[src/rtl/fwd_hazard_if.sv]
// Bus between the ID stage and the forwarding/hazard unit.
// It carries the ID instruction fields in, and the operand selects, stall and statistics out.
interface fwd_hazard_if #(
    parameter int REG_AW = 3,
    parameter int STAT_W = 16
);
    logic              id_valid;
    logic [REG_AW-1:0] id_rs;
    logic [REG_AW-1:0] id_rt;
    logic [REG_AW-1:0] id_dest;
    logic              id_regwrite;
    logic              id_memread;
    logic [1:0]        fwd_a;
    logic [1:0]        fwd_b;
    logic              stall;
    logic              bubble;
    logic [STAT_W-1:0] stat_stalls;
    logic [STAT_W-1:0] stat_fwds;

    modport master (
        output id_valid, id_rs, id_rt, id_dest, id_regwrite, id_memread,
        input  fwd_a, fwd_b, stall, bubble, stat_stalls, stat_fwds
    );

    modport slave (
        input  id_valid, id_rs, id_rt, id_dest, id_regwrite, id_memread,
        output fwd_a, fwd_b, stall, bubble, stat_stalls, stat_fwds
    );
endinterface

[src/rtl/fwd_hazard_unit.sv]
// Forwarding select and load-use stall controller for the 16-bit MIPS pipeline.
// Optional saturating stall/forward counters are built when FWD_STATS_EN is defined.
module fwd_hazard_unit #(
    parameter int REG_AW = 3,
    parameter int STAT_W = 16
) (
    input  logic       clk,
    input  logic       rst,
    fwd_hazard_if.slave bus
);
    typedef enum logic {RUN, STALL} state_t;

    state_t            state;
    state_t            state_nxt;
    logic              hazard;
    logic              stall;
    logic              load_ex;
    logic [1:0]        fwd_a_nxt;
    logic [1:0]        fwd_b_nxt;

    logic [REG_AW-1:0] ex_dest_p1;
    logic              ex_regwrite_p1;
    logic              ex_memread_p1;
    logic [1:0]        fwd_a_p1;
    logic [1:0]        fwd_b_p1;
    logic [REG_AW-1:0] mem_dest_p2;
    logic              mem_regwrite_p2;

    // EX is the newer producer, so it takes priority over MEM; r0 is never forwarded.
    function automatic logic [1:0] fwd_sel(
        input logic [REG_AW-1:0] src,
        input logic [REG_AW-1:0] ex_d,
        input logic              ex_w,
        input logic [REG_AW-1:0] mem_d,
        input logic              mem_w
    );
        if (src == '0)
            return 2'b00;
        else if (ex_w && (ex_d == src))
            return 2'b10;
        else if (mem_w && (mem_d == src))
            return 2'b01;
        else
            return 2'b00;
    endfunction

    always_comb begin
        hazard = bus.id_valid && ex_memread_p1 && (ex_dest_p1 != '0) &&
                 ((ex_dest_p1 == bus.id_rs) || (ex_dest_p1 == bus.id_rt));
    end

    always_comb begin
        state_nxt = state;
        stall     = 1'b0;
        case (state)
            RUN: begin
                stall = hazard;
                if (hazard)
                    state_nxt = STALL;
            end
            STALL: begin
                state_nxt = RUN;
            end
            default: begin
                state_nxt = RUN;
            end
        endcase
    end

    always_comb begin
        load_ex   = bus.id_valid && !stall;
        fwd_a_nxt = fwd_sel(bus.id_rs, ex_dest_p1, ex_regwrite_p1, mem_dest_p2, mem_regwrite_p2);
        fwd_b_nxt = fwd_sel(bus.id_rt, ex_dest_p1, ex_regwrite_p1, mem_dest_p2, mem_regwrite_p2);
    end

    always_ff @(posedge clk) begin
        if (rst)
            state <= RUN;
        else
            state <= state_nxt;
    end

    // ID -> EX (p1) and EX -> MEM (p2) control; a bubble clears regwrite/memread and the selects.
    always_ff @(posedge clk) begin
        if (rst) begin
            ex_regwrite_p1  <= 1'b0;
            ex_memread_p1   <= 1'b0;
            fwd_a_p1        <= 2'b00;
            fwd_b_p1        <= 2'b00;
            mem_regwrite_p2 <= 1'b0;
        end else begin
            mem_regwrite_p2 <= ex_regwrite_p1;
            if (load_ex) begin
                ex_regwrite_p1 <= bus.id_regwrite;
                ex_memread_p1  <= bus.id_memread;
                fwd_a_p1       <= fwd_a_nxt;
                fwd_b_p1       <= fwd_b_nxt;
            end else begin
                ex_regwrite_p1 <= 1'b0;
                ex_memread_p1  <= 1'b0;
                fwd_a_p1       <= 2'b00;
                fwd_b_p1       <= 2'b00;
            end
        end
    end

    // Destination indices are only meaningful alongside regwrite, so they carry no reset.
    always_ff @(posedge clk) begin
        mem_dest_p2 <= ex_dest_p1;
        if (load_ex)
            ex_dest_p1 <= bus.id_dest;
    end

    assign bus.fwd_a  = fwd_a_p1;
    assign bus.fwd_b  = fwd_b_p1;
    assign bus.stall  = stall;
    assign bus.bubble = stall;

`ifdef FWD_STATS_EN
    logic [STAT_W-1:0] stalls_cnt;
    logic [STAT_W-1:0] fwds_cnt;

    function automatic logic [STAT_W-1:0] sat_inc(input logic [STAT_W-1:0] v);
        if (v == '1)
            return v;
        else
            return v + 1'b1;
    endfunction

    always_ff @(posedge clk) begin
        if (rst) begin
            stalls_cnt <= '0;
            fwds_cnt   <= '0;
        end else begin
            if (stall)
                stalls_cnt <= sat_inc(stalls_cnt);
            if (load_ex && ((fwd_a_nxt != 2'b00) || (fwd_b_nxt != 2'b00)))
                fwds_cnt <= sat_inc(fwds_cnt);
        end
    end

    assign bus.stat_stalls = stalls_cnt;
    assign bus.stat_fwds   = fwds_cnt;
`else
    assign bus.stat_stalls = '0;
    assign bus.stat_fwds   = '0;
`endif
endmodule

[src/flat_wrapper.sv]
// flat-port wrapper written by rule: the top's interface ports become plain ports
module fwd_hazard_unit_flat 
#(
    parameter int REG_AW = 3,
    parameter int STAT_W = 16
)
  (clk, rst, bus_id_valid, bus_id_rs, bus_id_rt, bus_id_dest, bus_id_regwrite, bus_id_memread, bus_fwd_a, bus_fwd_b, bus_stall, bus_bubble, bus_stat_stalls, bus_stat_fwds);
  fwd_hazard_if #(.REG_AW(REG_AW), .STAT_W(STAT_W)) bus_i ();
  input  logic clk;
  input  logic rst;
  input wire logic [$bits(bus_i.id_valid)-1:0] bus_id_valid;
  input wire logic [$bits(bus_i.id_rs)-1:0] bus_id_rs;
  input wire logic [$bits(bus_i.id_rt)-1:0] bus_id_rt;
  input wire logic [$bits(bus_i.id_dest)-1:0] bus_id_dest;
  input wire logic [$bits(bus_i.id_regwrite)-1:0] bus_id_regwrite;
  input wire logic [$bits(bus_i.id_memread)-1:0] bus_id_memread;
  output wire logic [$bits(bus_i.fwd_a)-1:0] bus_fwd_a;
  output wire logic [$bits(bus_i.fwd_b)-1:0] bus_fwd_b;
  output wire logic [$bits(bus_i.stall)-1:0] bus_stall;
  output wire logic [$bits(bus_i.bubble)-1:0] bus_bubble;
  output wire logic [$bits(bus_i.stat_stalls)-1:0] bus_stat_stalls;
  output wire logic [$bits(bus_i.stat_fwds)-1:0] bus_stat_fwds;
  assign bus_i.id_valid = bus_id_valid;
  assign bus_i.id_rs = bus_id_rs;
  assign bus_i.id_rt = bus_id_rt;
  assign bus_i.id_dest = bus_id_dest;
  assign bus_i.id_regwrite = bus_id_regwrite;
  assign bus_i.id_memread = bus_id_memread;
  assign bus_fwd_a = bus_i.fwd_a;
  assign bus_fwd_b = bus_i.fwd_b;
  assign bus_stall = bus_i.stall;
  assign bus_bubble = bus_i.bubble;
  assign bus_stat_stalls = bus_i.stat_stalls;
  assign bus_stat_fwds = bus_i.stat_fwds;
  fwd_hazard_unit #(.REG_AW(REG_AW), .STAT_W(STAT_W)) u_core (.clk(clk), .rst(rst), .bus(bus_i));
endmodule
[config.mk]
export PLATFORM = asap7
export DESIGN_NAME = fwd_hazard_unit_flat
export DESIGN_NICKNAME = d
export VERILOG_FILES = /design/src/rtl/fwd_hazard_if.sv /design/src/rtl/fwd_hazard_unit.sv /design/src/flat_wrapper.sv
export SDC_FILE = /design/constraint.sdc
export NUM_CORES = 1
export LEC_CHECK = 0
export BUFFER_PORTS_ARGS = -buffer_cell BUFx2_ASAP7_75t_R
export CORE_MARGIN = 1
export CORE_UTILIZATION = 30
export CORNER = TC
export CTS_BUF_LIST = BUFx2_ASAP7_75t_R BUFx4_ASAP7_75t_R BUFx8_ASAP7_75t_R
export CTS_CLUSTER_DIAMETER = 8
export CTS_CLUSTER_SIZE = 8
export DETAILED_ROUTE_END_ITERATION = 12
export SETUP_SLACK_MARGIN = 10.0
export SLEW_MARGIN = 0
export SYNTH_ARGS = -nofsm -noshare
export SYNTH_HDL_FRONTEND = slang
export SYNTH_SLANG_ARGS = --single-unit
[constraint.sdc]
# times in ps, capacitances in fF
create_clock -name clk -period 570 [get_ports clk]
set_clock_uncertainty 5 [all_clocks]
set_input_delay 57 -clock clk [delete_from_list [all_inputs] [get_ports clk]]
set_output_delay 57 -clock clk [all_outputs]
set_load 10 [all_outputs]
==> results of run 1 <==
[registers in the layout, indices dropped and copies added (netlist names)]
register                count
u_core.mem_regwrite_p2      1
u_core.state                1
u_core.bus.fwd_b            2
u_core.bus.fwd_a            2
u_core.ex_dest_p1           3
u_core.ex_regwrite_p1       1
u_core.mem_dest_p2          3
u_core.ex_memread_p1        1
[logic make-up after synthesis]
| kind of cell | Yosys count | share of synthesized area (%) |
|---|---|---|
| DFF | 14 | 30.2 |
| other | 1 | 0.324 |
| and+or+nand+nor | 28 | 20.5 |
| xor gates and xnor gates | 12 | 14.3 |
| buffers and inverters | 48 | 24.5 |
| AOI/OAI and AO/OA | 9 | 10.1 |
[power breakdown]
part           internal [mW]  switching [mW]
sequential            0.0307         0.00203
clock                 0.0112         0.00922
combinational        0.00847          0.0206
[metrics by stage]
step / setup slack (ps) / cell area (um2) / instances / util (%)
final: 194 / 15.4 / 179 / 35.8
after global routing: 185 / 15.4 / 179 / 35.8
after detailed placement: 243 / 15.0 / 175 / 34.9
after global placement: 245 / 15.0 / 175 / 34.9
after CTS: 193 / 15.4 / 179 / 35.8
after floorplan: 269 / 14.9 / 143 / -
[critical path: cells and delay by family (launching register included)]
kind,cells,cell delay [ps]
simple gates,1,29
xor+xnor,1,48
compound gates,1,59
flops,1,77
buf+inv,2,57
[worst paths after layout]
kind / startpoint / to
setup / recovery: u_core.ex_dest_p1[2]$_DFFE_PP_ / bus_bubble
hold / removal: rst / u_core.mem_regwrite_p2$_SDFF_PP0_
setup reg to reg: u_core.ex_dest_p1[2]$_DFFE_PP_ / u_core.bus.fwd_b[0]$_SDFF_PP0_
hold reg to reg: u_core.ex_regwrite_p1$_SDFF_PP0_ / u_core.mem_regwrite_p2$_SDFF_PP0_
[final cells by class]
class / count / area (um2)
Fill cell: 236 / 27.6
Multi-Input combinational cell: 49 / 6.08
Clock buffer: 4 / 0.394
Sequential cell: 14 / 4.08
Tie cell: 32 / 1.40
Tap cell: 48 / 1.40
Timing Repair Buffer: 19 / 1.39
Inverter: 13 / 0.671
[cell usage in the layout, fill, tap and decap left out]
cell,netlist,routed
TIELOx1,1,32
BUFx2,33,22
DFFHQNx1,14,14
INVx1,12,12
XNOR2x2,11,11
AND3x1,6,6
AND2x2,5,5
OR3x1,4,4
NOR2x1,4,4
OR4x1,3,3
OA211x2,3,3
AO211x2,3,3
NOR3x1,2,2
AND4x2,2,2
AOI21x1,2,2
XNOR2x1,1,1
AO21x1,1,1
INVx8,1,1
AND2x4,1,1
AND4x1,1,1
BUFx8,0,1
[per-layer routing]
metal | vias up | GRT usage [%] | share of wire (%)
M6 | 0 | 0 | 0
M2 | 388 | 7.49 | 37
M5 | 0 | 2.08 | 8.1
M4 | 23 | 3.43 | 15
M3 | 56 | 6.51 | 39
M1 | 329 | - | -
M7 | - | 0 | 0
==> impl_metrics.tcl, run 1 <==
set metrics [dict create \
    grt_pass1_wl_um 373 \
    cpPeakStageDelay_ps 77 \
    async_flop_share_pct 0 \
    critical_path_class "reg -> out" \
    clkLatencyLatePin_ps 42 \
    first_pass_iters 2 \
    routedWlPerCell_um 1.31 \
    die_area_um2 75.9 \
    final_hold_viol_count 0 \
    endpoint_kind "primary output" \
    start_kind "flip-flop" \
    worstPathMaxFanout 10 \
    power_density_nw_per_um2 5340 \
    coreArea_um2 43.0 \
    globalRouteOverflowTotal 0 \
    syn_area_per_cell_um2 0.121 \
    hold_ws_ps 19.3 \
    period_share_pct 65.9 \
    synth_area_um2 13.5 \
    n_antenna_cell 0 \
    boundaryPins 52 \
    final.setup.tns_ps 0 \
    synth_most_common_cell "BUFx2" \
    path_cells "XNOR2x2 -> OR3x1 -> AO21x1 -> INVx8 -> BUFx2" \
    chipHeight_um 8.71 \
    clockBufferDepth 2 \
    synth_top_cell_area_share_pct 30.2 \
    maxSlewHeadroom_pct 63.9 \
    synthCells 112 \
    setup_viol 0 \
    crit_required_ps 508 \
    cts.sinks 14 \
    post-cts-setup-buffer-count 0 \
    ctsHtreeMaxLevel 1 \
    finalWeightedCongestion 0.505 \
    ys_seq_area_share_pct 30.2 \
    io_buffers 19 \
    viasPerCell 4.45 \
    wl_m2_um 88 \
    wl_m3_um 92 \
    ctsResizeCount 0 \
    reg2reg_depth 4 \
    peakVddDrop_v 0.000841 \
    power.total_mw 0.0822 \
    p_leak_nw 11.0 \
    dp_hpwl_um 205 \
    rsz0062_at_grt "false" \
    crit_arrival_ps 314 \
    num_rows 24 \
    timing.fmax_mhz 2660 \
    initial_core_util_pct 31.4 \
    die_x_um 8.71 \
    maxSlewViolCount 0 \
    drc 0 \
    min_path_type "in -> reg" \
    whs_path_depth 2 \
    ys_top_cells_by_count "33 x BUFx2, 14 x DFFHQNx1, 12 x INVx1, 11 x XNOR2x2, 6 x AND3x1" \
    cpMaxStageDelayCell "DFFHQNx1" \
    grt_usage_pct 3.91 \
    postCtsHoldBufs 0 \
    yosysWarnings 1 \
    tightest_slew_ps 116 \
    synth_top_flop_cell "DFFHQNx1" \
    tritoncts "done" \
    syn_to_final_growth_pct 14.0 \
    min_period_ps 376 \
    nets 146 \
    ant_nets 0 \
    r2r_slack_ps 300 \
    drive_gt1_share_pct 37.4 \
    drt-total-wl_um 235 \
    clk_transition_reported_paths_ps 26 \
    cap_violations 0 \
    cts_buffers 3 \
    yosysTopAreaCell "DFFHQNx1" \
    synth.distinct_cells 22 \
    clock-root-buffer "BUFx2" \
    grt_max_degree 11 \
    ys_ff_latch 14 \
    drt_first_iter_violations 46 \
    first_global_vias 878 \
    status "finished clean" \
    netlist_top_cells_area "DFFHQNx1 30%, BUFx2 18%, XNOR2x2 13%" \
    vias 796 \
    m4_length_um 35 \
]
(Power assumes the default switching activity.)
==> run 2, diff against run 1 <==
Settings changed: ABC_AREA from default to 1.
Clock period 570 ps to 342 ps, I/O delays scaled along.
==> run 2 against run 1 <==
  * Utilization rose by 1.1 points
  * Routed wire length fell by 19%
  * Clock power rose by 68%
  * Design area decreased by 3.7%
  * Setup slack worse by 160 ps
==> impl_metrics.tcl, run 2 <==
set metrics [dict create \
    status "finished clean" \
    final_common_cell "TIELOx1" \
    rsz0062_at_grt "false" \
    io_buffers 19 \
    final_hold_viol_count 0 \
    drt-total-wl_um 190 \
    maxSlewViolCount 0 \
    n_antenna_cell 0 \
    ys_top_cells_by_count "33 x BUFx2, 16 x INVx1, 14 x DFFHQNx1, 8 x NOR3x1, 7 x NAND2x1" \
    viasPerCell 4.22 \
    synth.distinct_cells 16 \
    most-common-layout-cells "32 x TIELOx1, 23 x BUFx2, 16 x INVx1" \
    synth_top_cell_area_share_pct 32.1 \
    clock_power_share_pct 25.7 \
    drc 0 \
    syn_area_per_cell_um2 0.120 \
    dp_hpwl_um 181 \
    timing.rr.end "u_core.bus.fwd_a[0]$_SDFF_PP0_" \
    worstPathMaxFanout 6 \
    period_share_pct 89.7 \
    initial_core_util_pct 31.6 \
    p_switching_mw 0.0518 \
    endpoint_kind "primary output" \
    tightest_slew_ps 66.5 \
    p_int_mw 0.0821 \
    die_area_um2 72.4 \
    cts_buffers 3 \
    place_area_um2 14.4 \
    clockBufferDepth 2 \
    power_density_nw_per_um2 9020 \
    p_leak_nw 9.66 \
    timing.fmax_mhz 3260 \
    grt_usage_pct 3.51 \
    drt_first_iter_violations 15 \
    chipHeight_um 8.51 \
    pre_cts_ws_ps 84.1 \
    coreArea_um2 40.2 \
    setup_ws_ps 35.1 \
    r2r-start "u_core.ex_dest_p1[1]$_DFFE_PP_" \
    peakVddDrop_v 0.00185 \
    comb_power_share_pct 34.4 \
    post-cts-setup-buffer-count 0 \
    netlist_top_cells_area "DFFHQNx1 32%, BUFx2 19%, NOR3x1 10%" \
    boundaryPins 52 \
    cpMaxStageDelayCell "DFFHQNx1" \
    grt_pass1_wl_um 305 \
    vias 734 \
    finalWeightedCongestion 0.467 \
    ctsHtreeMaxLevel 1 \
    synthCells 106 \
    drive_gt1_share_pct 30.5 \
    cpPeakStageDelay_ps 68 \
    num_rows 23 \
    swShare_pct 38.7 \
    setup_viol 0 \
    die_x_um 8.51 \
    ctsResizeCount 0 \
    crit_arrival_ps 268 \
    min_path_type "in -> reg" \
    async_flop_share_pct 0 \
    globalRouteOverflowTotal 0 \
    ant_nets 0 \
    crit_end "bus_bubble" \
    grt_max_degree 9 \
    seq_power_share_pct 39.9 \
    design_area_um2 14.8 \
    start_kind "flip-flop" \
    largestRegisters "u_core.ex_dest_p1 (3), u_core.mem_dest_p2 (3)" \
    r2r_slack_ps 102 \
    min_period_ps 307 \
    reg2reg_depth 5 \
    postCtsHoldBufs 1 \
    hold_ws_ps 1.52 \
    ys_seq_area_share_pct 32.1 \
    crit_required_ps 303 \
    whs_path_depth 3 \
    synth_area_um2 12.7 \
    crit_start "u_core.ex_dest_p1[1]$_DFFE_PP_" \
    clk_transition_reported_paths_ps 26 \
    synth_top_flop_cell "DFFHQNx1" \
    maxSlewHeadroom_pct 79.2 \
    ys_ff_latch 14 \
    critical_path_class "reg -> out" \
    tritoncts "done" \
    yosysWarnings 1 \
    path_cells "XNOR2x2 -> NOR3x1 -> OAI21x1 -> INVx1 -> BUFx2" \
    syn_to_final_growth_pct 16.9 \
    first_global_vias 753 \
    nets 143 \
    cap_violations 0 \
    synth_most_common_cell "BUFx2" \
    final.setup.tns_ps 0 \
    clock-root-buffer "BUFx2" \
    cts.sinks 14 \
    yosysTopAreaCell "DFFHQNx1" \
    clkLatencyLatePin_ps 42 \
    first_pass_iters 2 \
    routedWlPerCell_um 1.09 \
]
run 2: cell families (layout without fill, tap and decap cells):
logic type	after synthesis	in the layout	synth area share [%]
AOI/OAI and AO/OA	4	4	3.67
other	1	32	0.344
xor gates and xnor gates	12	12	15.2
DFF	14	14	32.1
buffers and inverters	49	40	24.5
and+or+nand+nor	26	26	24.2
run 2: critical path, delay by kind of cell, from the launching register on:
| family | cells | cell delay, ps |
|---|---|---|
| and+or+nand+nor | 1 | 20 |
| xor gates and xnor gates | 1 | 37 |
| buffers and inverters | 2 | 59 |
| AOI/OAI and AO/OA | 1 | 40 |
| DFF | 1 | 68 |
run 2: routing by layer:
metal	part of all wire, %	vias up	routed length (um)	track usage [%]
M7	0	-	0	0
M6	0	0	0	0
M1	-	302	-	-
M2	26	342	50	5.08
M5	14	0	27	3.25
M4	18	30	34	3.04
M3	41	60	78	6.31
run 2: how the worst min path moves through the flow:
stage | startpoint | endpoint | slack, ps
after floorplan | rst | u_core.mem_regwrite_p2$_SDFF_PP0_ | 27
after global placement | u_core.ex_regwrite_p1$_SDFF_PP0_ | u_core.mem_regwrite_p2$_SDFF_PP0_ | 46
after detailed placement | u_core.ex_regwrite_p1$_SDFF_PP0_ | u_core.mem_regwrite_p2$_SDFF_PP0_ | 48
after CTS | bus_id_dest[1] | u_core.ex_dest_p1[1]$_DFFE_PP_ | 1
after global routing | bus_id_regwrite | u_core.ex_regwrite_p1$_SDFF_PP0_ | 0.003
final | bus_id_dest[1] | u_core.ex_dest_p1[1]$_DFFE_PP_ | 2
run 2: per-stage QoR:
step	utilization [%]	power (mW)	std cells
floorplan	-	0.102	137
global placement	35.7	0.101	169
detailed placement	35.7	0.101	169
CTS	36.9	0.134	174
global route	36.9	0.138	174
finish	36.9	0.134	174
run 2: power by group through the flow:
stage | sequential [mW] | combinational [mW] | clock, mW
global placement | 0.0553 | 0.0455 | 0
floorplan | 0.0551 | 0.0469 | 0
global route | 0.0536 | 0.0474 | 0.0367
CTS | 0.0535 | 0.0459 | 0.0351
detailed placement | 0.0554 | 0.0457 | 0
finish | 0.0534 | 0.0460 | 0.0344
run 2: cell type report:
| type | count | area, um2 |
|---|---|---|
| sequential | 14 | 4.08 |
| inverter | 16 | 0.700 |
| tie | 32 | 1.40 |
| fill | 203 | 25.4 |
| clock buffer | 4 | 0.394 |
| tap | 46 | 1.34 |
| multi-input combinational | 42 | 5.47 |
| timing repair buffer | 20 | 1.46 |
